The PDK used here is IHP SG13G2 with a modified .lib file: the timing, capacitance and power values were changed, while the .lef, .gds and wire RC files are unchanged. All results below are for the modified .lib, and differ from what the original PDK gives.

### config.mk
export PLATFORM = ihp-sg13g2
export DESIGN_NAME = plane_bus_master_flat
export DESIGN_NICKNAME = d
export VERILOG_FILES = /design/src/rtl/plane_bus_if.sv /design/src/rtl/plane_bus_master.sv /design/src/flat_wrapper.sv
export SDC_FILE = /design/constraint.sdc
export NUM_CORES = 1
export LEC_CHECK = 0
export CORE_MARGIN = 20
export CORE_UTILIZATION = 60
export DETAILED_ROUTE_END_ITERATION = 8
export DONT_BUFFER_PORTS = 1
export LIB_FILES = /design/modified/sg13g2_stdcell_typ_1p20V_25C.lib
export PLACE_DENSITY = 0.79
export SYNTH_ARGS = -nofsm -noshare
export SYNTH_HDL_FRONTEND = slang
export SYNTH_SLANG_ARGS = --single-unit
### constraint.sdc
create_clock -name clk -period 1.5 [get_ports clk]
set_input_delay 0.15 -clock clk [delete_from_list [all_inputs] [get_ports clk]]
set_output_delay 0.15 -clock clk [all_outputs]
set_load 0.02 [all_outputs]
### src/rtl/plane_bus_if.sv
// ---------------------------------------------------------------------------
// plane_bus_if
// Bundles the frame-source handshake and the shared plane-load bus between
// plane_bus_master and its environment.
//
// Signals:
//   frame_start  one-cycle request to load a full frame (all planes)
//   clear_start  one-cycle request to broadcast clear-memory
//   pix_data     brightness value (C_WIDTH), plane-major, output-index order
//   pix_valid    pix_data valid
//   pix_ready    master accepts pix_data this cycle when pix_valid=1
//   busy         master is running a sequence
//   frame_done   one-cycle pulse when a frame or clear sequence completes
//   bus_data     command/data byte (D_WIDTH)
//   bus_rs       1 = command, 0 = memory data
//   bus_en       strobe; receivers latch on its falling edge
//   bus_cs       one-hot plane select (PLANES), all ones for broadcast
//
// Modports: master (plane_bus_master side), slave (source/receiver side).
// ---------------------------------------------------------------------------
interface plane_bus_if #(
    parameter int PLANES  = 8,
    parameter int D_WIDTH = 8,
    parameter int C_WIDTH = 5
) ();
    logic               frame_start;
    logic               clear_start;
    logic [C_WIDTH-1:0] pix_data;
    logic               pix_valid;
    logic               pix_ready;
    logic               busy;
    logic               frame_done;
    logic [D_WIDTH-1:0] bus_data;
    logic               bus_rs;
    logic               bus_en;
    logic [PLANES-1:0]  bus_cs;

    modport master (
        input  frame_start, clear_start, pix_data, pix_valid,
        output pix_ready, busy, frame_done, bus_data, bus_rs, bus_en, bus_cs
    );

    modport slave (
        output frame_start, clear_start, pix_data, pix_valid,
        input  pix_ready, busy, frame_done, bus_data, bus_rs, bus_en, bus_cs
    );
endinterface

### src/rtl/plane_bus_master.sv
// ---------------------------------------------------------------------------
// plane_bus_master
// Drives the shared plane-load bus feeding the per-plane PWM controllers of
// the LED cube. A frame request walks every plane (one-hot bus_cs) issuing
// increment-mode, set-address-0, OUT_NUM data writes taken from the pixel
// stream, and PWM-enable. A clear request broadcasts clear-memory.
//
// Ports:
//   clk    system clock, rising edge
//   reset  synchronous, active-low
//   bus    plane_bus_if.master: start requests, pixel handshake, busy,
//          frame_done and the registered bus outputs
//          (bus_data, bus_rs, bus_en, bus_cs)
// ---------------------------------------------------------------------------
module plane_bus_master #(
    parameter int PLANES        = 8,
    parameter int OUT_NUM       = 64,
    parameter int D_WIDTH       = 8,
    parameter int C_WIDTH       = 5,
    parameter int STROBE_CYCLES = 2,
    parameter int HOLD_CYCLES   = 1
) (
    input logic         clk,
    input logic         reset,
    plane_bus_if.master bus
);
    localparam int CNT_MAX = (STROBE_CYCLES > HOLD_CYCLES) ? STROBE_CYCLES : HOLD_CYCLES;
    localparam int CNT_W   = $clog2(CNT_MAX + 1);
    localparam int PIX_W   = (OUT_NUM > 1) ? $clog2(OUT_NUM) : 1;
    localparam int PLANE_W = (PLANES > 1) ? $clog2(PLANES) : 1;

    localparam logic [D_WIDTH-1:0] CMD_CLEAR = D_WIDTH'(8'h01);
    localparam logic [D_WIDTH-1:0] CMD_INC   = D_WIDTH'(8'h06);
    localparam logic [D_WIDTH-1:0] CMD_ADDR0 = D_WIDTH'(8'h80);
    localparam logic [D_WIDTH-1:0] CMD_PWM   = D_WIDTH'(8'h0C);

    typedef enum logic [2:0] {IDLE, CMD, WAIT_PIX, STROBE, HOLD, DONE} state_t;
    // Kind of the next transaction to launch; K_END means the sequence is over.
    typedef enum logic [2:0] {K_INC, K_ADDR, K_DATA, K_PWM, K_CLR, K_END} kind_t;

    state_t             state, stateNext;
    kind_t              pend, pendNext;
    logic [CNT_W-1:0]   cnt, cntNext;
    logic [PIX_W-1:0]   pixCnt, pixCntNext;
    logic [PLANE_W-1:0] planeCnt, planeCntNext;
    logic [D_WIDTH-1:0] busData, busDataNext;
    logic               busRs, busRsNext;
    logic               busEn, busEnNext;
    logic [PLANES-1:0]  busCs, busCsNext;
    logic               launch;

    always_ff @(posedge clk) begin
        if (!reset) begin
            state    <= IDLE;
            pend     <= K_END;
            cnt      <= '0;
            pixCnt   <= '0;
            planeCnt <= '0;
            busData  <= '0;
            busRs    <= 1'b0;
            busEn    <= 1'b0;
            busCs    <= '0;
        end else begin
            state    <= stateNext;
            pend     <= pendNext;
            cnt      <= cntNext;
            pixCnt   <= pixCntNext;
            planeCnt <= planeCntNext;
            busData  <= busDataNext;
            busRs    <= busRsNext;
            busEn    <= busEnNext;
            busCs    <= busCsNext;
        end
    end

    // CMD and WAIT_PIX double as the final hold cycle of the previous
    // transaction (bus_en low, bus values untouched), so launching from them
    // keeps back-to-back transactions gap-free. Only the last transaction of
    // a sequence spends its whole hold window in HOLD before DONE.
    always_comb begin
        stateNext    = state;
        pendNext     = pend;
        cntNext      = cnt;
        pixCntNext   = pixCnt;
        planeCntNext = planeCnt;
        busDataNext  = busData;
        busRsNext    = busRs;
        busEnNext    = 1'b0;
        busCsNext    = busCs;
        launch       = 1'b0;

        case (state)
            IDLE: begin
                if (bus.clear_start) begin
                    pendNext  = K_CLR;
                    stateNext = CMD;
                end else if (bus.frame_start) begin
                    pendNext     = K_INC;
                    planeCntNext = '0;
                    pixCntNext   = '0;
                    stateNext    = CMD;
                end
            end
            CMD: launch = 1'b1;
            WAIT_PIX: launch = bus.pix_valid;
            STROBE: begin
                if (int'(cnt) == STROBE_CYCLES - 1) begin
                    cntNext = '0;
                    if (pend == K_END || HOLD_CYCLES > 1) stateNext = HOLD;
                    else if (pend == K_DATA)              stateNext = WAIT_PIX;
                    else                                  stateNext = CMD;
                end else begin
                    cntNext   = cnt + CNT_W'(1);
                    busEnNext = 1'b1;
                end
            end
            HOLD: begin
                cntNext = cnt + CNT_W'(1);
                if (pend == K_END) begin
                    if (int'(cnt) == HOLD_CYCLES - 1) begin
                        stateNext   = DONE;
                        busDataNext = '0;
                        busRsNext   = 1'b0;
                        busCsNext   = '0;
                    end
                end else if (int'(cnt) == HOLD_CYCLES - 2) begin
                    cntNext   = '0;
                    stateNext = (pend == K_DATA) ? WAIT_PIX : CMD;
                end
            end
            DONE: stateNext = IDLE;
            default: stateNext = IDLE;
        endcase

        if (launch) begin
            busEnNext = 1'b1;
            stateNext = STROBE;
            cntNext   = '0;
            busRsNext = 1'b1;
            busCsNext = PLANES'(1) << planeCnt;
            case (pend)
                K_CLR: begin
                    busDataNext = CMD_CLEAR;
                    busCsNext   = '1;
                    pendNext    = K_END;
                end
                K_INC: begin
                    busDataNext = CMD_INC;
                    pendNext    = K_ADDR;
                end
                K_ADDR: begin
                    busDataNext = CMD_ADDR0;
                    pixCntNext  = '0;
                    pendNext    = K_DATA;
                end
                K_DATA: begin
                    busDataNext = D_WIDTH'(bus.pix_data);
                    busRsNext   = 1'b0;
                    if (pixCnt == PIX_W'(OUT_NUM - 1)) begin
                        pixCntNext = '0;
                        pendNext   = K_PWM;
                    end else begin
                        pixCntNext = pixCnt + PIX_W'(1);
                    end
                end
                K_PWM: begin
                    busDataNext = CMD_PWM;
                    if (planeCnt == PLANE_W'(PLANES - 1)) begin
                        pendNext = K_END;
                    end else begin
                        planeCntNext = planeCnt + PLANE_W'(1);
                        pendNext     = K_INC;
                    end
                end
                default: begin
                    busEnNext   = 1'b0;
                    stateNext   = IDLE;
                    busRsNext   = busRs;
                    busCsNext   = busCs;
                end
            endcase
        end
    end

    assign bus.bus_data   = busData;
    assign bus.bus_rs     = busRs;
    assign bus.bus_en     = busEn;
    assign bus.bus_cs     = busCs;
    assign bus.pix_ready  = (state == WAIT_PIX);
    assign bus.busy       = (state != IDLE);
    assign bus.frame_done = (state == DONE);
endmodule

### src/flat_wrapper.sv
// flat-port wrapper written by rule: the top's interface ports become plain ports
module plane_bus_master_flat 
#(
    parameter int PLANES        = 8,
    parameter int OUT_NUM       = 64,
    parameter int D_WIDTH       = 8,
    parameter int C_WIDTH       = 5,
    parameter int STROBE_CYCLES = 2,
    parameter int HOLD_CYCLES   = 1
)
  (clk, reset, bus_frame_start, bus_clear_start, bus_pix_data, bus_pix_valid, bus_pix_ready, bus_busy, bus_frame_done, bus_bus_data, bus_bus_rs, bus_bus_en, bus_bus_cs);
  plane_bus_if #(.PLANES(PLANES), .D_WIDTH(D_WIDTH), .C_WIDTH(C_WIDTH)) bus_i ();
  input logic clk;
  input logic reset;
  input wire logic [$bits(bus_i.frame_start)-1:0] bus_frame_start;
  input wire logic [$bits(bus_i.clear_start)-1:0] bus_clear_start;
  input wire logic [$bits(bus_i.pix_data)-1:0] bus_pix_data;
  input wire logic [$bits(bus_i.pix_valid)-1:0] bus_pix_valid;
  output wire logic [$bits(bus_i.pix_ready)-1:0] bus_pix_ready;
  output wire logic [$bits(bus_i.busy)-1:0] bus_busy;
  output wire logic [$bits(bus_i.frame_done)-1:0] bus_frame_done;
  output wire logic [$bits(bus_i.bus_data)-1:0] bus_bus_data;
  output wire logic [$bits(bus_i.bus_rs)-1:0] bus_bus_rs;
  output wire logic [$bits(bus_i.bus_en)-1:0] bus_bus_en;
  output wire logic [$bits(bus_i.bus_cs)-1:0] bus_bus_cs;
  assign bus_i.frame_start = bus_frame_start;
  assign bus_i.clear_start = bus_clear_start;
  assign bus_i.pix_data = bus_pix_data;
  assign bus_i.pix_valid = bus_pix_valid;
  assign bus_pix_ready = bus_i.pix_ready;
  assign bus_busy = bus_i.busy;
  assign bus_frame_done = bus_i.frame_done;
  assign bus_bus_data = bus_i.bus_data;
  assign bus_bus_rs = bus_i.bus_rs;
  assign bus_bus_en = bus_i.bus_en;
  assign bus_bus_cs = bus_i.bus_cs;
  plane_bus_master #(.PLANES(PLANES), .OUT_NUM(OUT_NUM), .D_WIDTH(D_WIDTH), .C_WIDTH(C_WIDTH), .STROBE_CYCLES(STROBE_CYCLES), .HOLD_CYCLES(HOLD_CYCLES)) u_core (.clk(clk), .reset(reset), .bus(bus_i));
endmodule
### ihp-sg13g2_excerpts/config.mk
# Some lines of ihp-sg13g2/config.mk
# A value set with ?= is a default, which the design's own settings replace.
export DONT_USE_CELLS += \
sg13g2_lgcp_1 \
sg13g2_sighold \
sg13g2_slgcp_1 \
sg13g2_dfrbp_2
export IO_PLACER_V ?= Metal2
export IO_PLACER_H ?= Metal3
export MIN_ROUTING_LAYER    ?= Metal2
export MAX_ROUTING_LAYER    ?= Metal5
### ihp-sg13g2_excerpts/tech.lef
# Some lines of ihp-sg13g2/lef/sg13g2_tech.lef
LAYER Metal2
  TYPE ROUTING ;
  DIRECTION VERTICAL ;
  PITCH 0.48 ;
  WIDTH 0.20 ;
END Metal2
LAYER Metal3
  TYPE ROUTING ;
  DIRECTION HORIZONTAL ;
  PITCH 0.42 ;
  WIDTH 0.20 ;
END Metal3
LAYER Metal4
  TYPE ROUTING ;
  DIRECTION VERTICAL ;
  PITCH 0.48 ;
  WIDTH 0.20 ;
END Metal4
LAYER Metal5
  TYPE ROUTING ;
  DIRECTION HORIZONTAL ;
  PITCH 0.42 ;
  WIDTH 0.20 ;
END Metal5
# Some lines of ihp-sg13g2/lef/sg13g2_stdcell.lef
SITE CoreSite
  CLASS CORE ;
  SIZE 0.48 BY 3.78 ;
END CoreSite
### ihp-sg13g2_excerpts/setRC.tcl
# Some lines of ihp-sg13g2/setRC.tcl
# Resistance in kohm and capacitance in pF, per um of wire. Final timing uses extracted values instead.
set_layer_rc -layer Metal2 -resistance 2.53519E-03 -capacitance 1.69121E-04
set_layer_rc -layer Metal3 -resistance 1.54329E-03 -capacitance 1.82832E-04
set_layer_rc -layer Metal4 -resistance 6.31424E-04 -capacitance 1.66454E-04
set_layer_rc -layer Metal5 -resistance 6.84051E-04 -capacitance 8.57431E-05
set_wire_rc -signal -resistance 2.07259E-03 -capacitance 1.73072E-04
set_wire_rc -clock -resistance 2.48603E-03 -capacitance 1.44812E-04
### ihp-sg13g2_excerpts/modified/cells.lib
/* Modified .lib (not the original IHP SG13G2 values) */
/* Excerpt of the modified library that the flow read. It holds, for a selection of cell families,
   the type with the most total area after synthesis of the first run. It also covers part of the
   worst setup path after layout of the first run. Some of that path's arcs have their delay table,
   with only the index points near the path's slews and loads. Where several tables fit an arc's
   edges, the slowest sets its delay; tables that set no delay on this path are left out. Further
   tables are examples, with their first few index points only. Other cells, attributes and tables
   are omitted. */
/* /design/modified/sg13g2_stdcell_typ_1p20V_25C.lib (modified) */
library (sg13g2_stdcell_typ_1p20V_25C) {
  delay_model : table_lookup;
  capacitive_load_unit (1,pf);
  leakage_power_unit : "1pW";
  time_unit : "1ns";
  voltage_unit : "1V";
  nom_voltage : 1.2;
  power_lut_template (POWER_7x7ds1) {
    variable_1 : input_transition_time;
    variable_2 : total_output_net_capacitance;
  }
  lu_table_template (TIMING_DELAY_7x7ds1) {
    variable_1 : input_net_transition;
    variable_2 : total_output_net_capacitance;
  }
  power_lut_template (passive_POWER_7x1ds1) {
    variable_1 : input_transition_time;
  }
  cell (sg13g2_a21oi_1) {
    area : 9.072;
    cell_leakage_power : 96.1607;
    pin (Y) {
      direction : "output";
      function : "!((A1*A2)+B1)";
      max_capacitance : 0.3;
      internal_power () {
        related_pin : "B1";
        rise_power (POWER_7x7ds1) {
          index_1 ("0.0186, 0.0966, 0.174");
          index_2 ("0.001, 0.0234, 0.039");
          values ( \
            "0.00200635, 0.00240666, 0.00236973", \
            "0.00195317, 0.00218401, 0.00222698", \
            "0.00209094, 0.00211552, 0.00216876" \
          );
        }
      }
    }
    pin (A1) {
      direction : "input";
      capacitance : 0.002381;
      rise_capacitance : 0.00235888;
      fall_capacitance : 0.00240312;
    }
    pin (A2) {
      direction : "input";
      capacitance : 0.0024091;
      rise_capacitance : 0.0024457;
      fall_capacitance : 0.0023725;
    }
    pin (B1) {
      direction : "input";
      capacitance : 0.00227385;
      rise_capacitance : 0.00232955;
      fall_capacitance : 0.00221815;
    }
  }
  cell (sg13g2_a221oi_1) {
    area : 14.5152;
    pin (Y) {
      direction : "output";
      function : "!((A1*A2)+(B1*B2)+C1)";
      max_capacitance : 0.3;
      timing () {
        related_pin : "A2";
        timing_sense : negative_unate;
        timing_type : combinational;
        when : "(A1 * B1 * !B2 * !C1)";
        cell_rise (TIMING_DELAY_7x7ds1) {
          index_1 ("0.0186, 0.0966, 0.174");
          index_2 ("0.001, 0.0234, 0.039");
          values ( \
            "0.0972692, 0.260989, 0.373517", \
            "0.122088, 0.286838, 0.399537", \
            "0.138949, 0.306042, 0.41892" \
          );
        }
      }
    }
    pin (A1) {
      direction : "input";
      capacitance : 0.00234357;
      rise_capacitance : 0.00232359;
      fall_capacitance : 0.00236356;
    }
    pin (A2) {
      direction : "input";
      capacitance : 0.00237195;
      rise_capacitance : 0.0024101;
      fall_capacitance : 0.00233381;
    }
    pin (B1) {
      direction : "input";
      capacitance : 0.00231038;
      rise_capacitance : 0.00230381;
      fall_capacitance : 0.00231695;
    }
    pin (B2) {
      direction : "input";
      capacitance : 0.00238627;
      rise_capacitance : 0.00243735;
      fall_capacitance : 0.00233519;
    }
    pin (C1) {
      direction : "input";
      capacitance : 0.00225616;
      rise_capacitance : 0.00231736;
      fall_capacitance : 0.00219496;
    }
  }
  cell (sg13g2_and2_1) {
    area : 9.072;
    cell_leakage_power : 155.499;
    pin (X) {
      direction : "output";
      function : "(A*B)";
      max_capacitance : 0.3;
      timing () {
        related_pin : "A";
        timing_sense : positive_unate;
        timing_type : combinational;
        cell_rise (TIMING_DELAY_7x7ds1) {
          index_1 ("0.0186, 0.0966, 0.174");
          index_2 ("0.001, 0.0234");
          values ( \
            "0.0855238, 0.174256", \
            "0.127048, 0.217036", \
            "0.154298, 0.245352" \
          );
        }
      }
    }
    pin (A) {
      direction : "input";
      capacitance : 0.00241543;
      rise_capacitance : 0.00241715;
      fall_capacitance : 0.0024137;
    }
    pin (B) {
      direction : "input";
      capacitance : 0.00240931;
      rise_capacitance : 0.00246002;
      fall_capacitance : 0.0023586;
    }
  }
  cell (sg13g2_buf_1) {
    area : 7.2576;
    pin (X) {
      direction : "output";
      function : "A";
      max_capacitance : 0.3;
      timing () {
        related_pin : "A";
        timing_sense : positive_unate;
        timing_type : combinational;
        cell_rise (TIMING_DELAY_7x7ds1) {
          index_1 ("0.0186, 0.0966");
          index_2 ("0.0234, 0.039, 0.0648");
          values ( \
            "0.101477, 0.139824, 0.203121", \
            "0.131321, 0.16973, 0.232927" \
          );
        }
      }
    }
    pin (A) {
      direction : "input";
      capacitance : 0.002535;
      rise_capacitance : 0.00256786;
      fall_capacitance : 0.00250214;
    }
  }
  cell (sg13g2_buf_4) {
    area : 14.5152;
    cell_leakage_power : 374.463;
    pin (X) {
      direction : "output";
      function : "A";
      max_capacitance : 1.2;
    }
    pin (A) {
      direction : "input";
      capacitance : 0.00414641;
      rise_capacitance : 0.0043223;
      fall_capacitance : 0.00397052;
    }
  }
  cell (sg13g2_dfrbpq_1) {
    area : 48.9888;
    cell_leakage_power : 423.728;
    pin (Q) {
      direction : "output";
      function : "IQ";
      max_capacitance : 0.3;
      timing () {
        related_pin : "CLK";
        timing_sense : non_unate;
        timing_type : rising_edge;
        cell_rise (TIMING_DELAY_7x7ds1) {
          index_1 ("0.0186, 0.0966");
          index_2 ("0.001, 0.0234");
          values ( \
            "0.132865, 0.188323", \
            "0.164801, 0.220747" \
          );
        }
      }
    }
    pin (CLK) {
      direction : "input";
      capacitance : 0.00318513;
      rise_capacitance : 0.00341475;
      fall_capacitance : 0.00291724;
      internal_power () {
        rise_power (passive_POWER_7x1ds1) {
          index_1 ("0.0186, 0.0966, 0.174");
          values ( \
            "0.0114887, 0.0110869, 0.0111144" \
          );
        }
      }
    }
    pin (D) {
      direction : "input";
      capacitance : 0.00163256;
      rise_capacitance : 0.00162096;
      fall_capacitance : 0.00164418;
    }
    pin (RESET_B) {
      direction : "input";
      capacitance : 0.00584966;
      rise_capacitance : 0.00586108;
      fall_capacitance : 0.00584014;
    }
    ff (IQ,IQN) {
      clear : "RESET_B'";
      clocked_on : "CLK";
      next_state : "D";
    }
  }
  cell (sg13g2_inv_1) {
    area : 5.4432;
    cell_leakage_power : 44.7323;
    pin (Y) {
      direction : "output";
      function : "!(A)";
      max_capacitance : 0.3;
      timing () {
        related_pin : "A";
        timing_sense : negative_unate;
        timing_type : combinational;
        cell_rise (TIMING_DELAY_7x7ds1) {
          index_1 ("0.0186, 0.0966, 0.174");
          index_2 ("0.001, 0.0234, 0.039");
          values ( \
            "0.024472, 0.101027, 0.152483", \
            "0.0474017, 0.151581, 0.205087", \
            "0.0588566, 0.191626, 0.251372" \
          );
        }
      }
    }
    pin (A) {
      direction : "input";
      capacitance : 0.00240866;
      rise_capacitance : 0.00245213;
      fall_capacitance : 0.0023652;
    }
  }
  cell (sg13g2_mux2_1) {
    area : 18.144;
    cell_leakage_power : 307.924;
    pin (X) {
      direction : "output";
      function : "(!S*A0)+(S*A1)";
      max_capacitance : 0.3;
      timing () {
        related_pin : "A0";
        timing_sense : positive_unate;
        timing_type : combinational;
        cell_rise (TIMING_DELAY_7x7ds1) {
          index_1 ("0.0186, 0.0966");
          index_2 ("0.001, 0.0234, 0.039");
          values ( \
            "0.0629876, 0.119291, 0.154682", \
            "0.0913016, 0.14787, 0.183338" \
          );
        }
      }
    }
    pin (A0) {
      direction : "input";
      capacitance : 0.00239127;
      rise_capacitance : 0.00242779;
      fall_capacitance : 0.00235475;
    }
    pin (A1) {
      direction : "input";
      capacitance : 0.00248076;
      rise_capacitance : 0.00251713;
      fall_capacitance : 0.0024444;
    }
    pin (S) {
      direction : "input";
      capacitance : 0.00434327;
      rise_capacitance : 0.00438307;
      fall_capacitance : 0.00430347;
    }
  }
  cell (sg13g2_nand2_1) {
    area : 7.2576;
    cell_leakage_power : 65.8089;
    pin (Y) {
      direction : "output";
      function : "!(A*B)";
      max_capacitance : 0.3;
    }
    pin (A) {
      direction : "input";
      capacitance : 0.00253962;
      rise_capacitance : 0.00257632;
      fall_capacitance : 0.00250291;
    }
    pin (B) {
      direction : "input";
      capacitance : 0.00262075;
      rise_capacitance : 0.00272451;
      fall_capacitance : 0.00251698;
    }
  }
  cell (sg13g2_nand2_2) {
    area : 10.8864;
    pin (Y) {
      direction : "output";
      function : "!(A*B)";
      max_capacitance : 0.6;
      timing () {
        related_pin : "B";
        timing_sense : negative_unate;
        timing_type : combinational;
        cell_fall (TIMING_DELAY_7x7ds1) {
          index_1 ("0.174, 0.3294, 0.6408");
          index_2 ("0.001, 0.0468, 0.078");
          values ( \
            "0.0855788, 0.244061, 0.329067", \
            "0.1058, 0.306736, 0.401946", \
            "0.13207, 0.404721, 0.521616" \
          );
        }
      }
    }
    pin (A) {
      direction : "input";
      capacitance : 0.00492063;
      rise_capacitance : 0.00500211;
      fall_capacitance : 0.00483915;
    }
    pin (B) {
      direction : "input";
      capacitance : 0.00502755;
      rise_capacitance : 0.00523803;
      fall_capacitance : 0.00481708;
    }
  }
  cell (sg13g2_nor2b_1) {
    area : 9.072;
    pin (Y) {
      direction : "output";
      function : "!(A+!B_N)";
      max_capacitance : 0.3;
      timing () {
        related_pin : "B_N";
        timing_sense : positive_unate;
        timing_type : combinational;
        cell_rise (TIMING_DELAY_7x7ds1) {
          index_1 ("0.0966, 0.174");
          index_2 ("0.001, 0.0234, 0.039");
          values ( \
            "0.128623, 0.289122, 0.399008", \
            "0.154927, 0.315646, 0.425492" \
          );
        }
      }
    }
    pin (A) {
      direction : "input";
      capacitance : 0.00342047;
      rise_capacitance : 0.00350693;
      fall_capacitance : 0.00333401;
    }
    pin (B_N) {
      direction : "input";
      capacitance : 0.00265114;
      rise_capacitance : 0.00268647;
      fall_capacitance : 0.00261582;
    }
  }
  cell (sg13g2_nor3_1) {
    area : 9.072;
    cell_leakage_power : 106.494;
    pin (Y) {
      direction : "output";
      function : "!(A+B+C)";
      max_capacitance : 0.3;
      internal_power () {
        related_pin : "C";
        rise_power (POWER_7x7ds1) {
          index_1 ("0.0186, 0.0966, 0.174");
          index_2 ("0.001, 0.0234");
          values ( \
            "0.00313807, 0.00348325", \
            "0.00299546, 0.00325662", \
            "0.00311987, 0.00319771" \
          );
        }
      }
    }
    pin (A) {
      direction : "input";
      capacitance : 0.00352285;
      rise_capacitance : 0.00347505;
      fall_capacitance : 0.00357063;
    }
    pin (B) {
      direction : "input";
      capacitance : 0.00353604;
      rise_capacitance : 0.0035248;
      fall_capacitance : 0.0035473;
    }
    pin (C) {
      direction : "input";
      capacitance : 0.00339155;
      rise_capacitance : 0.00348213;
      fall_capacitance : 0.00330097;
    }
  }
  cell (sg13g2_o21ai_1) {
    area : 9.072;
    cell_leakage_power : 169.698;
    pin (Y) {
      direction : "output";
      function : "!((A1+A2)*B1)";
      max_capacitance : 0.3;
      timing () {
        related_pin : "A1";
        timing_sense : negative_unate;
        timing_type : combinational;
        cell_rise (TIMING_DELAY_7x7ds1) {
          index_1 ("0.0186, 0.0966, 0.174");
          index_2 ("0.001, 0.0234, 0.039");
          values ( \
            "0.0634994, 0.212446, 0.314435", \
            "0.0905809, 0.24323, 0.345488", \
            "0.10819, 0.269577, 0.372209" \
          );
        }
      }
    }
    pin (A1) {
      direction : "input";
      capacitance : 0.00323669;
      rise_capacitance : 0.00332561;
      fall_capacitance : 0.00314776;
    }
    pin (A2) {
      direction : "input";
      capacitance : 0.00320698;
      rise_capacitance : 0.00338644;
      fall_capacitance : 0.00302751;
    }
    pin (B1) {
      direction : "input";
      capacitance : 0.00308124;
      rise_capacitance : 0.00316764;
      fall_capacitance : 0.00299485;
    }
  }
  cell (sg13g2_or2_1) {
    area : 9.072;
    cell_leakage_power : 110.299;
    pin (X) {
      direction : "output";
      function : "(A+B)";
      max_capacitance : 0.3;
      timing () {
        related_pin : "A";
        timing_sense : positive_unate;
        timing_type : combinational;
        cell_rise (TIMING_DELAY_7x7ds1) {
          index_1 ("0.0186, 0.0966, 0.174");
          index_2 ("0.001, 0.0234");
          values ( \
            "0.0597487, 0.129681", \
            "0.0991422, 0.16963", \
            "0.124547, 0.195956" \
          );
        }
      }
    }
    pin (A) {
      direction : "input";
      capacitance : 0.00241938;
      rise_capacitance : 0.00241011;
      fall_capacitance : 0.00242863;
    }
    pin (B) {
      direction : "input";
      capacitance : 0.00225118;
      rise_capacitance : 0.00230198;
      fall_capacitance : 0.00220036;
    }
  }
  cell (sg13g2_tiehi) {
    area : 7.2576;
    cell_leakage_power : 55.1628;
    pin (L_HI) {
      direction : "output";
      function : "1";
    }
  }
  cell (sg13g2_xnor2_1) {
    area : 14.5152;
    cell_leakage_power : 146.075;
    pin (Y) {
      direction : "output";
      function : "!(A^B)";
      max_capacitance : 0.3;
      timing () {
        related_pin : "A";
        timing_sense : non_unate;
        timing_type : combinational;
        cell_rise (TIMING_DELAY_7x7ds1) {
          index_1 ("0.0186, 0.0966, 0.174");
          index_2 ("0.001, 0.0234");
          values ( \
            "0.0756106, 0.259117", \
            "0.113894, 0.30383", \
            "0.137676, 0.34245" \
          );
        }
      }
    }
    pin (A) {
      direction : "input";
      capacitance : 0.00579044;
      rise_capacitance : 0.00582463;
      fall_capacitance : 0.00575626;
    }
    pin (B) {
      direction : "input";
      capacitance : 0.00524096;
      rise_capacitance : 0.0052629;
      fall_capacitance : 0.00521902;
    }
  }
}
(results with the modified .lib)
Word-level counts from Yosys, hierarchy flattened
Index checks and enable logic that the tools add are counted.
- bits in registers: 35
- bits of input ports: 10
- output and inout bits: 21
- add/subtract/negate cells: 3
- eq/ne operators: 20
- shift operators: 1
- mux-type cells: 51
- bitwise gates (word level): 1
- reduce and logical (&&, ||, !) cells: 16
- operators by type and width (operator ; number):
    8-bit 2-to-1 mux ; 8
    3-bit 2-to-1 mux ; 19
    8-bit one-hot mux with 5 select lines ; 1
    6-bit 2-to-1 mux ; 5
    8-bit one-hot mux with 2 select lines ; 1
    3-bit == test, second input constant ; 5
    3-bit one-hot mux with 5 select lines ; 1
    3-bit by 2-bit == test with 1-bit output, second input constant ; 4
    3-bit one-hot mux with 4 select lines ; 1
    6-bit one-hot mux with 2 select lines ; 1
    3-bit by 1-bit inequality test with 1-bit output, second input constant ; 3
    1-bit 2-to-1 mux ; 8
    4-bit AND reduction ; 2
    2-bit nonzero test ; 4
    4-bit OR reduction ; 2
    1-bit by 3-bit left shift with 8-bit output, first input constant ; 1
    6-bit by 1-bit adder with 6-bit output, second input constant ; 1
    3-bit by 1-bit == test with 1-bit output, second input constant ; 2
    6-bit == test, second input constant ; 1
    3-bit zero test ; 2
    2-bit 2-to-1 mux ; 3
    3-bit inequality test, second input constant ; 2
    5-bit AND reduction ; 1
    5-bit OR reduction ; 1
    11 further kinds ; 13

Longest topological paths before layout
Gate-level depths: netlist of the first run.
- depth after elaboration: 6
- depth in mapped cells: 8

Worst setup path before layout of the first run
No wires, ideal clock.
- path kind: register -> register
- start: reg u_core.pend[0]
- end: reg u_core.busData[3], in the netlist u_core.bus.bus_data[3]
- arrival: 0.936 ns
- slack: 0.456 ns
- stages on the path, launching flop included: 8
- clock period less this slack: 1.044 ns
- path through: dfrbpq_1 -> nand3b_1 -> nor4_1 -> a22oi_1 -> buf_4 -> buf_4 -> a221oi_1 -> nor2_1
- longest elaborated chain between the ends: 5
- elaborated cells between the ends (all ways): 10
- ends and longest elaborated chain (what ; line ; text):
    from (decl) ; plane_bus_master.sv:42 ; kind_t pend, pendNext;
    from (signal assigned) ; plane_bus_master.sv:65 ; pend <= pendNext;
    3-bit == test ; plane_bus_master.sv:119 ; if (pend == K_END) begin
    8-bit 2-to-1 mux ; plane_bus_master.sv:119 ;
    8-bit 2-to-1 mux ; plane_bus_master.sv:92 ; case (state)
    8-bit one-hot mux with 5 select lines ; plane_bus_master.sv:141 ; case (pend)
    8-bit 2-to-1 mux (*) ; plane_bus_master.sv:135 ; if (launch) begin
    to (signal assigned) ; plane_bus_master.sv:69 ; busData <= busDataNext;
    to (decl) ; plane_bus_master.sv:46 ; logic [D_WIDTH-1:0] busData, busDataNext;
Mark *: on every way between the ends. The rest lies on a longest branch, timed or not.
A chain may end at the register's enable or synchronous reset.

Worst setup path after layout of the first run
- start: reg u_core.pend[1]
- end: reg u_core.pixCnt[1]
- longest elaborated chain between the ends: 3
- elaborated cells between the ends (all ways): 4
- ends and longest elaborated chain (what ; line ; text):
    3-bit by 2-bit == test with 1-bit output or 3-bit by 1-bit == test with 1-bit output (tied branches) ; plane_bus_master.sv:141 ;
    6-bit one-hot mux with 2 select lines (*) ; plane_bus_master.sv:141 ;
    6-bit 2-to-1 mux (*) ; plane_bus_master.sv:135 ;
    to (signal assigned) ; plane_bus_master.sv:67 ; pixCnt <= pixCntNext;
    to (decl) ; plane_bus_master.sv:44 ; logic [PIX_W-1:0] pixCnt, pixCntNext;
Marked as above.

The excerpt's cells in the synthesized netlist of the first run
- cells by type (library cell ; number ; area (um^2)):
    dfrbpq_1 ; 35 ; 1714.6
    a21oi_1 ; 26 ; 235.9
    nor3_1 ; 21 ; 190.5
    nor2b_1 ; 19 ; 172.4
    o21ai_1 ; 14 ; 127.0
    nand2_1 ; 16 ; 116.1
    inv_1 ; 16 ; 87.1
    a221oi_1 ; 4 ; 58.1
    buf_4 ; 4 ; 58.1
    and2_1 ; 6 ; 54.4
    buf_1 ; 4 ; 29.0
    xnor2_1 ; 2 ; 29.0
    mux2_1 ; 1 ; 18.1
    nand2_2 ; 1 ; 10.9
    or2_1 ; 1 ; 9.1
    tiehi ; 1 ; 7.3
    types not in the excerpt (15) ; 58 ; 616.6
    total ; 229 ; 3534.1

Slew, load and delay along the final worst setup path of the first run
Loads are pin plus wire capacitance. Wire resistance can move a delay away from a plain table lookup.
- path kind: register -> register
- launch clock arrival: 0.1974 ns
- arcs (library cell ; arc ; transitions ; input wire delay (ns) ; input slew (ns) ; output load (pF) ; cell delay (ns)):
    dfrbpq_1 ; CLK -> Q ; rise -> rise ; 0.0000 ; 0.0376 ; 0.0087 ; 0.1597
    buf_1 ; A -> X ; rise -> rise ; 0.0002 ; 0.0384 ; 0.0321 ; 0.1301
    nor2b_1 ; B_N -> Y ; rise -> rise ; 0.0003 ; 0.1200 ; 0.0197 ; 0.2706
    nand2_2 ; B -> Y ; rise -> fall ; 0.0002 ; 0.2216 ; 0.0271 ; 0.1892
    nor2_2 ; B -> Y ; fall -> rise ; 0.0002 ; 0.1378 ; 0.0313 ; 0.2110
    nand2_1 ; B -> Y ; rise -> fall ; 0.0005 ; 0.1887 ; 0.0039 ; 0.1113
    a221oi_1 ; A2 -> Y ; fall -> rise ; 0.0000 ; 0.0648 ; 0.0021 ; 0.1200
- arrival: 1.3908 ns
- data required time: 1.5844 ns
- slack: 0.1936 ns

(results with the modified .lib)
==> impl_results.md, run 1 <==
- Status: complete, no violations
- First-pass GRT wire length: 10100 um
- Total track usage: 6.61%
- Clock root buffer: buf_4
- Worst reg-to-reg setup slack: slightly below 0.2 ns
- Crit path launch type: flop
- Nets: 288
- Leakage: 0.111 uW
- H-Tree Level Count: 3
- Hold WC Path Type: in -> reg
- Worst EP arrival: 1.39 ns
- Synth area leaders: dfrbpq_1, a21oi_1, nor3_1, nor2b_1, o21ai_1
- # diodes: 0
- Synth cell types: 31
- Final Skew: 0.00432 ns
- Final hold viol count: 0
- Drt wl/cell: 22.0 um
- GRT overflow: 0
- FF+latch count, synth: 35
- Worst R2R Path Depth: 6
- Die Y: 117 um
- Final core utilization: 71.6%
- PD cells: 569 mW/mm^2
- CTS tree: built
- Worst r2r src: u_core.pend[1]
- Worst-path clk slew: 0.04 ns
- Die W: 117 um
- Setup TNS: 0 ns
- Worst-Skew Late Latency: 0.20 ns
- Max Fclk: roughly 770 MHz
- Resized Gates After CTS: 0
- Total number of vias: 1665
- RSZ-0062 raised after global routing: false
- Final Setup Violations: 0
- DRT iter0 DRCs: 80
- Final period util: 87.1%
- DP HPWL: 4760 um
- Total number of yosys warnings: 1
- Area growth syn-to-layout: 11.0%
- Vias in the first global route: 1675
- WL final: 6170 um
- Worst VDD drop: 0.00979 V
- Antenna violations before repair: 0
- R2r endpoint: u_core.pixCnt[1]
- Initial core utilization: 64.5%
- Vias per cell: between 5 and 6
- Layout cell share with drive strength beyond 1: 7.47%
- Avg Cell Area, Syn: ~15 um^2
- Ports: 31
- PortBufs: 0
- Slew margin rel.: 84.2%
- Critical Path Fanout Max: 8
- Max-fanout violation count: 0
- Post-synthesis cell area: between 0.003 and 0.004 mm^2
- Row count: 19
- Slew @ Worst Pin: 0.397 ns
- Yosys top cell by area: dfrbpq_1
- Antenna Nets Post-Route: 0
- Pin count of the biggest net entering global routing: 13
- Core Region: ~0.0055 mm^2
- WHS Path Cells: 2
- Post-CTS Setup Inserts: 0
- Maximum clock path buffer count: 2
- Hold-fix buffers at CTS: 0
- Cell count after synthesis: between 200 and 250
- Max_cap viols: 0
- Crit. End Element: flop
- Gpl congestion: 0.496
- WS Path Type: reg -> reg
- Clock sinks: 35
- Cts bufs inserted: 9
- Filler Cells Inserted: approximately 250
- Hold wc startpoint: reset
- Top cell type's share of synthesized area: roughly half
- Final min period: 1.31 ns
- CP required: 1.58 ns
- Drt drc: 0
- Die area: around 0.014 mm^2
- 1st-pass router iterations: 4
- Well tap count: 0
- Slew Viols, Final: 0
- Hold Path End: u_core.pixCnt[5]
- Post-synthesis sequential area ratio: 48.5%
-- layer usage --
| layer | wire length (um) | GRT usage, % | vias to the layer above |
|---|---|---|---|
| Metal4 | 92 | 0 | 0 |
| Metal1 | - | - | 888 |
| Metal3 | 2780 | 10.5 | 27 |
| Metal5 | 0 | 0 | - |
| Metal2 | 3300 | 16.8 | 750 |
-- cell usage in the layout (no fill, tap or decap), drive strengths merged --
master	netlist	layout
nand3b	6	6
a21o	1	1
nand3	9	9
buf	10	28
nand4	2	2
nor2b	19	19
or2	1	1
tiehi	1	35
a221oi	4	4
xnor2	2	2
nor3	22	22
nand2	17	17
o21ai	14	14
dfrbpq	35	35
nor2	17	17
nand2b	5	5
a22oi	8	8
inv	16	16
mux2	1	1
and4	1	1
and3	3	3
a21oi	27	27
and2	6	6
nor4	2	2
-- registers in the layout, summed over array words and instances, names as in the netlist --
signal / count
u_core.bus.bus_data: 8
u_core.bus.bus_rs: 1
u_core.state: 3
u_core.pixCnt: 6
u_core.pend: 3
u_core.bus.bus_en: 1
u_core.bus.bus_cs: 8
u_core.planeCnt: 3
u_core.cnt: 2
-- report_power, final --
part | switching, uW | total, uW | internal [uW]
Combinational | 182 | 287 | 105
Sequential | 56.9 | 1460 | 1400
Clock | 238 | 491 | 252
Total | 477 | 2230 | 1760
-- area by class of cell --
| type | count | area [um^2] | share of cell area [%] |
|---|---|---|---|
| Multi-Input combinational cell | 167 | 1590 | 40.5 |
| Timing Repair Buffer | 14 | 102 | 2.59 |
| Sequential cell | 35 | 1710 | 43.7 |
| Tie cell | 35 | 254 | 6.47 |
| Clock buffer | 14 | 176 | 4.48 |
| Inverter | 16 | 87.1 | 2.22 |
-- kinds of logic after synthesis --
family                 Yosys count  synth area share (%)
AO/OA/AOI/OAI                   54                  15.1
XOR/XNOR                         2                 0.821
buffers and inverters           26                  6.26
flip-flops                      35                  48.5
multiplexers                     1                 0.513
other                            1                 0.205
AND/OR/NAND/NOR                110                  28.5
-- synthesized netlist by cell type --
library cell and n:
buf_1 4, nand3_1 9, a221oi_1 4, nor3_2 1, inv_1 16, a21oi_2 1
a22oi_1 8, nor4_1 2, or2_1 1, nor2_2 3, tiehi 1, and3_1 3
nand3b_1 6, buf_4 4, nor2b_1 19, dfrbpq_1 35, a21o_1 1, mux2_1 1
nand2_1 16, nor3_1 21, buf_8 2, and2_1 6, and4_1 1, nand2b_2 1
nand4_1 2, a21oi_1 26, nand2_2 1, nor2_1 14, o21ai_1 14, nand2b_1 4
xnor2_1 2
-- stage by stage --
stage | worst slack, ns | hold slack [ns] | cells | power (uW) | instance area, um^2
after floorplan | 0.456 | 0.260 | 263 | 1710 | 3780
after global placement | 0.297 | 0.232 | 267 | 1750 | 3750
after detailed placement | 0.202 | 0.234 | 267 | 1760 | 3750
after CTS | 0.190 | 0.0215 | 281 | 2240 | 3920
after global routing | 0.0481 | 0.0162 | 281 | 2320 | 3920
final | 0.194 | 0.0240 | 281 | 2230 | 3920
-- critical path: stages (launching register included) --
cell,delay (ns)
dfrbpq_1,0.16
buf_1,0.13
nor2b_1,0.27
nand2_2,0.19
nor2_2,0.21
nand2_1,0.11
a221oi_1,0.12
-- worst max path at each step --
stage              startpoint                     end  cells after the start
3_5_place_dp   u_core.pend[1]        u_core.pixCnt[1]                      6
4_1_cts        u_core.pend[1]        u_core.pixCnt[1]                      6
2_1_floorplan  u_core.pend[0]  u_core.bus.bus_data[3]                      7
6_report       u_core.pend[1]        u_core.pixCnt[1]                      6
5_1_grt        u_core.pend[1]          u_core.pend[0]                      6
3_3_place_gp   u_core.pend[1]        u_core.pixCnt[1]                      6
Power figures use the tool's default switching activity.
==> inputs of run 2 (changes only) <==
--- a/config.mk
+++ b/config.mk
@@ -11,6 +11,7 @@
 export DONT_BUFFER_PORTS = 1
 export LIB_FILES = /design/modified/sg13g2_stdcell_typ_1p20V_25C.lib
 export PLACE_DENSITY = 0.79
+export REMOVE_ABC_BUFFERS = 1
 export SYNTH_ARGS = -nofsm -noshare
 export SYNTH_HDL_FRONTEND = slang
 export SYNTH_SLANG_ARGS = --single-unit
(results with the modified .lib)
==> impl_results.md, run 2 (synthesis gave the netlist of run 1 again) <==
- Die W: 117 um (unchanged)
- Final period util: 89.3% (+2.2 points)
- RSZ-0062 raised after global routing: false
- Worst EP arrival: 1.42 ns (+0.03 ns)
- WL final: 6020 um (-2.4%)
- Worst-path clk slew: 0.04 ns (about the same)
- CP startpoint: u_core.state[0]
- Hold wc startpoint: reset
- Placed cell area: 0.00374 mm^2 (-0.19%)
- Filler Cells Inserted: 274 (+11%)
- Area growth syn-to-layout: 10.8%
- Vias in the first global route: 1712 (+2.2%)
- Antenna Nets Post-Route: 0 (unchanged)
- Well tap count: 0 (unchanged)
- Ports: 31 (unchanged)
- 1st-pass router iterations: 4 (unchanged)
- Slew Viols, Final: 0 (unchanged)
- Worst r2r src: u_core.state[0]
- Critical Path Fanout Max: 8 (unchanged)
- Antenna violations before repair: 0 (unchanged)
- Total number of vias: 1663 (-0.12%)
- PD cells: 569 mW/mm^2 (about the same)
- Most frequent cells in the layout: dfrbpq_1, tiehi, a21oi_1
- CP required: 1.58 ns (about the same)
- PortBufs: 0 (unchanged)
- Pin count of the biggest net entering global routing: 13 (unchanged)
- Worst R2R Path Depth: 7 (+1)
- Crit path launch type: flop
- Hold_ws: 0.0297 ns (+0.00574 ns)
- Max-fanout violation count: 0 (unchanged)
- R2r endpoint: u_core.pixCnt[1]
- Die Y: 117 um (unchanged)
- Total track usage: 6.46% (-0.16 points)
- Max_cap viols: 0 (unchanged)
- Gpl congestion: 0.490 (-1.3%)
- Post-CTS Setup Inserts: 0 (unchanged)
- GRT overflow: 0 (unchanged)
- Die area: 0.0136 mm^2 (unchanged)
- Final Setup Violations: 0 (unchanged)
- Maximum clock path buffer count: 2 (unchanged)
- Wire length on Metal4: 164 um (+78%)
- Layout cell share with drive strength beyond 1: 7.50% (+0.027 points)
- Metal3 wire length: 2690 um (-3.6%)
- Overall power: 2230 uW (-0.20%)
- Drt drc: 0 (unchanged)
- Core Region: 0.00548 mm^2 (unchanged)
- Setup ws final: 0.160 ns (-0.0332 ns)
- Worst-Skew Late Latency: 0.20 ns (about the same)
- DP HPWL: 4750 um (-0.18%)
- Initial core utilization: 64.5% (unchanged)
- Vias per cell: 5.94 (+0.24%)
- Row count: 19 (unchanged)
- Leakage: 0.106 uW (-4.8%)
- Hold WC Path Type: in -> reg
- Setup TNS: 0 ns (unchanged)
- Final hold viol count: 0 (unchanged)
- Clock root buffer: buf_4
- Final Skew: 0.00470 ns (+0.000380 ns)
- Drt wl/cell: 21.5 um (-2.1%)
- Final min period: 1.34 ns (+0.0332 ns)
- End point of the critical path: u_core.pixCnt[1]
- # diodes: 0 (unchanged)
- Max Fclk: 746 MHz (-2.5%)
- DRT iter0 DRCs: 88 (+10%)
- Slew @ Worst Pin: 0.376 ns (-0.0203 ns)
- Crit. End Element: flop
- Max layer used: Metal5
- Clock sinks: 35 (unchanged)
- Hold-fix buffers at CTS: 0 (unchanged)
- Resized Gates After CTS: 0 (unchanged)
- Status: complete, no violations
- Slew margin rel.: 85.0% (+0.81 points)
- First-pass GRT wire length: 9980 um (-1.6%)
- Wire length on Metal2: 3080 um (-6.5%)
- Nets: 287 (-0.35%)
- Setup WS pre-CTS: 0.194 ns (-0.00847 ns)
- Design area: 0.00392 mm^2 (-0.18%)
- CTS tree: built
- Worst VDD drop: 0.00420 V (-57%)
- H-Tree Level Count: 3 (unchanged)
- Worst reg-to-reg setup slack: 0.16 ns (-0.03 ns)
- WS Path Type: reg -> reg
- Cts bufs inserted: 9 (unchanged)
[run 2: cell types whose count changed in the layout (fill, tap and decap cells not counted), sizes merged]
| cell | previous run | this run |
|---|---|---|
| buf | 28 | 27 |
[run 2: worst min path at each step]
stage,endpoint,slack [ns],cells past startpoint
floorplan,u_core.pixCnt[3],0.22,2
global placement,u_core.pixCnt[4],0.24,2
detailed placement,u_core.pixCnt[5],0.24,2
CTS,u_core.pixCnt[5],0.02,2
global route,u_core.pixCnt[3],0.02,2
finish,u_core.pixCnt[5],0.03,2
[run 2: layer usage]
metal | vias up | global-route usage [%]
Metal1 | 885 | -
Metal2 | 727 | 15.3
Metal3 | 43 | 10.9
Metal4 | 8 | 0
Metal5 | - | 0.157
[run 2: report_power, final]
part	internal, uW	switching [uW]	total (uW)
Combinational	104	176	280
Sequential	1400	60.1	1460
Clock	252	237	490
[run 2: critical path, cell delays in order (launching register included)]
cell and delay, ns:
dfrbpq_1 0.21, buf_1 0.14, nand2b_1 0.15, a21o_1 0.15, buf_1 0.15, nor2_2 0.20
nand2_1 0.11, a221oi_1 0.12
[run 2: stage by stage]
stage,std cells,util (%)
2_1_floorplan,253,-
3_3_place_gp,266,68.3
3_5_place_dp,266,68.3
4_1_cts,280,71.5
5_1_grt,280,71.5
6_report,280,71.5
[run 2: final cells by class]
| class | count | area [um^2] | area share, % |
|---|---|---|---|
| Multi-Input combinational cell | 167 | 1590 | 40.6 |
| Clock buffer | 14 | 176 | 4.49 |
| Tie cell | 35 | 254 | 6.48 |
| Sequential cell | 35 | 1710 | 43.8 |
| Inverter | 16 | 87.1 | 2.22 |
| Timing Repair Buffer | 13 | 94.3 | 2.41 |
==> inputs of run 3 (changes only) <==
--- a/config.mk
+++ b/config.mk
@@ -6,11 +6,11 @@
 export NUM_CORES = 1
 export LEC_CHECK = 0
 export CORE_MARGIN = 20
-export CORE_UTILIZATION = 60
+export CORE_UTILIZATION = 56
 export DETAILED_ROUTE_END_ITERATION = 8
 export DONT_BUFFER_PORTS = 1
 export LIB_FILES = /design/modified/sg13g2_stdcell_typ_1p20V_25C.lib
-export PLACE_DENSITY = 0.79
+export PLACE_DENSITY = 0.77
 export REMOVE_ABC_BUFFERS = 1
 export SYNTH_ARGS = -nofsm -noshare
 export SYNTH_HDL_FRONTEND = slang
==> constraint.sdc (replaced) <==
create_clock -name clk -period 1.2 [get_ports clk]
set_input_delay 0.12 -clock clk [delete_from_list [all_inputs] [get_ports clk]]
set_output_delay 0.12 -clock clk [all_outputs]
set_load 0.02 [all_outputs]
(results with the modified .lib)
==> impl_results.md, run 3 (synthesis gave the netlist of run 1 again) <==
- Gpl congestion: 0.497 (+1.4%)
- Max-fanout violation count: 0 (unchanged)
- Psw: 621 uW (+31%)
- Critical Path Fanout Max: 8 (unchanged)
- Vias in the first global route: 1764 (+3.0%)
- Die Y: 119 um (+2.3%)
- DP HPWL: 4810 um (+1.2%)
- Worst r2r src: u_core.pend[1]
- Antenna Nets Post-Route: 0 (unchanged)
- Final min period: 1.16 ns (-0.177 ns)
- Seq pwr share: 63.7% (-1.8 points)
- Core Region: 0.00599 mm^2 (+9.2%)
- Worst-Skew Late Latency: 0.20 ns (about the same)
- WS Path Type: reg -> reg
- CP Buf/Inv Count: 2 (unchanged)
- Internal power: 2240 uW (+27%)
- Placed cell count: 284 (+6.8%)
- Non-filler cells in the finished layout: 303 (+8.2%)
- Final Setup Violations: 0 (unchanged)
- CP startpoint: u_core.pend[1]
- Final hold viol count: 0 (unchanged)
- First-pass GRT wire length: 10500 um (+5.2%)
- Pin count of the biggest net entering global routing: 12 (-1)
- H-Tree Level Count: 3 (unchanged)
- # diodes: 0 (unchanged)
- CTS tree: built
- Clock sinks: 35 (unchanged)
- Slew margin rel.: 88.0% (+3.0 points)
- Max_cap viols: 0 (unchanged)
- GRT overflow: 0 (unchanged)
- Row count: 20 (+1)
- Cts bufs inserted: 9 (unchanged)
- Slew Viols, Final: 0 (unchanged)
- Worst VDD drop: 0.0109 V (+160%)
- Critical path's slowest cell: nand3b_1
- PD cells: 686 mW/mm^2 (+21%)
- Leakage: 0.126 uW (+19%)
- Setup TNS: 0 ns (unchanged)
- Maximum clock path buffer count: 2 (unchanged)
- Final Skew: 0.00244 ns (-0.00226 ns)
- Hold wc startpoint: reset
- WL final: 6380 um (+6.0%)
- Switching share of total power: 21.7% (+0.50 points)
- Placed cell area: 0.00389 mm^2 (+4.1%)
- Final period util: 96.8% (+7.5 points)
- Most frequent cells in the layout: dfrbpq_1, tiehi, buf_1
- Final core utilization: 69.6% (-1.9 points)
- Total track usage: 6.63% (+0.18 points)
- Cell Chain, Critical Path: nand3b_1 -> nor4_2 -> a22oi_1 -> buf_1 -> buf_2 -> nor2b_1 -> nor3_1
- Gate power share: 14.8% (+2.2 points)
- Antenna violations before repair: 0 (unchanged)
- Drt drc: 0 (unchanged)
- Total number of vias: 1720 (+3.4%)
- Status: complete, no violations
- Layout cell share with drive strength beyond 1: 10.6% (+3.1 points)
- Die W: 119 um (+2.3%)
- 1st-pass router iterations: 4 (unchanged)
- Delay-heaviest family, CP: simple AND/OR/NAND/NOR gates
- Nets: 310 (+8.0%)
- Clock share of power: 21.5% (-0.5 points)
- Initial core utilization: 59.0% (-5.5 points)
- Area growth syn-to-layout: 17.9%
- Worst path max stage delay: 0.19 ns (-0.02 ns)
- Design area: 0.00417 mm^2 (+6.3%)
- Ports: 31 (unchanged)
- Crit path launch type: flop
- Worst-path clk slew: 0.04 ns (about the same)
- Slew @ Worst Pin: 0.302 ns (-0.0743 ns)
- PortBufs: 0 (unchanged)
- Crit. End Element: flop
- Die area: 0.0143 mm^2 (+4.7%)
- Drt wl/cell: 21.1 um (-2.1%)
- Vias per cell: 5.68 (-4.4%)
- CP required: 1.28 ns (-0.30 ns)
- Max Fclk: 860 MHz (+15%)
- DRT iter0 DRCs: 86 (-2.3%)
- Well tap count: 0 (unchanged)
- Clock root buffer: buf_4
- Hold WC Path Type: in -> reg
- Worst EP arrival: 1.24 ns (-0.18 ns)
[run 3: cell count changes in the layout (fill, tap and decap cells not counted)]
cell	before	now
buf_2	5	9
buf_8	0	1
nor2b_1	19	17
nor4_1	2	1
dlygate4sd3_1	0	2
nor3_1	21	18
nor2b_2	0	2
buf_1	13	29
nor4_2	0	1
nor3_2	1	4
[run 3: layout make-up]
type,count,area [um^2]
Clock buffer,14,176
Fill cell,292,1820
Inverter,16,87.1
Multi-Input combinational cell,167,1630
Sequential cell,35,1710
Tie cell,35,254
Timing Repair Buffer,36,303
[run 3: per-stage QoR]
stage | worst slack, ns | power, uW | hold WS (ns)
after floorplan | 0.0449 | 2090 | 0.193
after global placement | 0.100 | 2230 | 0.204
after detailed placement | 0.0909 | 2230 | 0.208
after CTS | 0.0731 | 2860 | 0.0258
after global routing | -0.0538 | 2980 | 0.0135
final | 0.0378 | 2860 | 0.0303
[run 3: power by group through the flow]
stage / logic (uW) / clock network [uW] / registers, uW
2_1_floorplan: 248 / 0 / 1840
5_1_grt: 475 / 674 / 1830
6_report: 423 / 614 / 1820
4_1_cts: 396 / 635 / 1830
3_3_place_gp: 386 / 0 / 1840
3_5_place_dp: 389 / 0 / 1840
[run 3: what timing repair did]
action | in CTS | in global routing
gates resized for setup | 0 | 7
endpoints found under the hold margin | 2 | 0
hold buffers | 2 | 0
setup buffers | 0 | 3
endpoints found under the setup margin | 0 | 11
[run 3: routing by layer]
layer   track usage [%]  wire [um]
Metal4                0        218
Metal3             10.4       2810
Metal5                0          0
Metal2             17.0       3360
[run 3: path summary, 6_finish.rpt]
kind / cells past startpoint / slack, ns / end
min reg2reg: 2 / 0.29 / u_core.pixCnt[4]
max: 7 / 0.04 / u_core.bus.bus_cs[5]
max reg2reg: 7 / 0.04 / u_core.bus.bus_cs[5]
min: 2 / 0.03 / u_core.pixCnt[2]
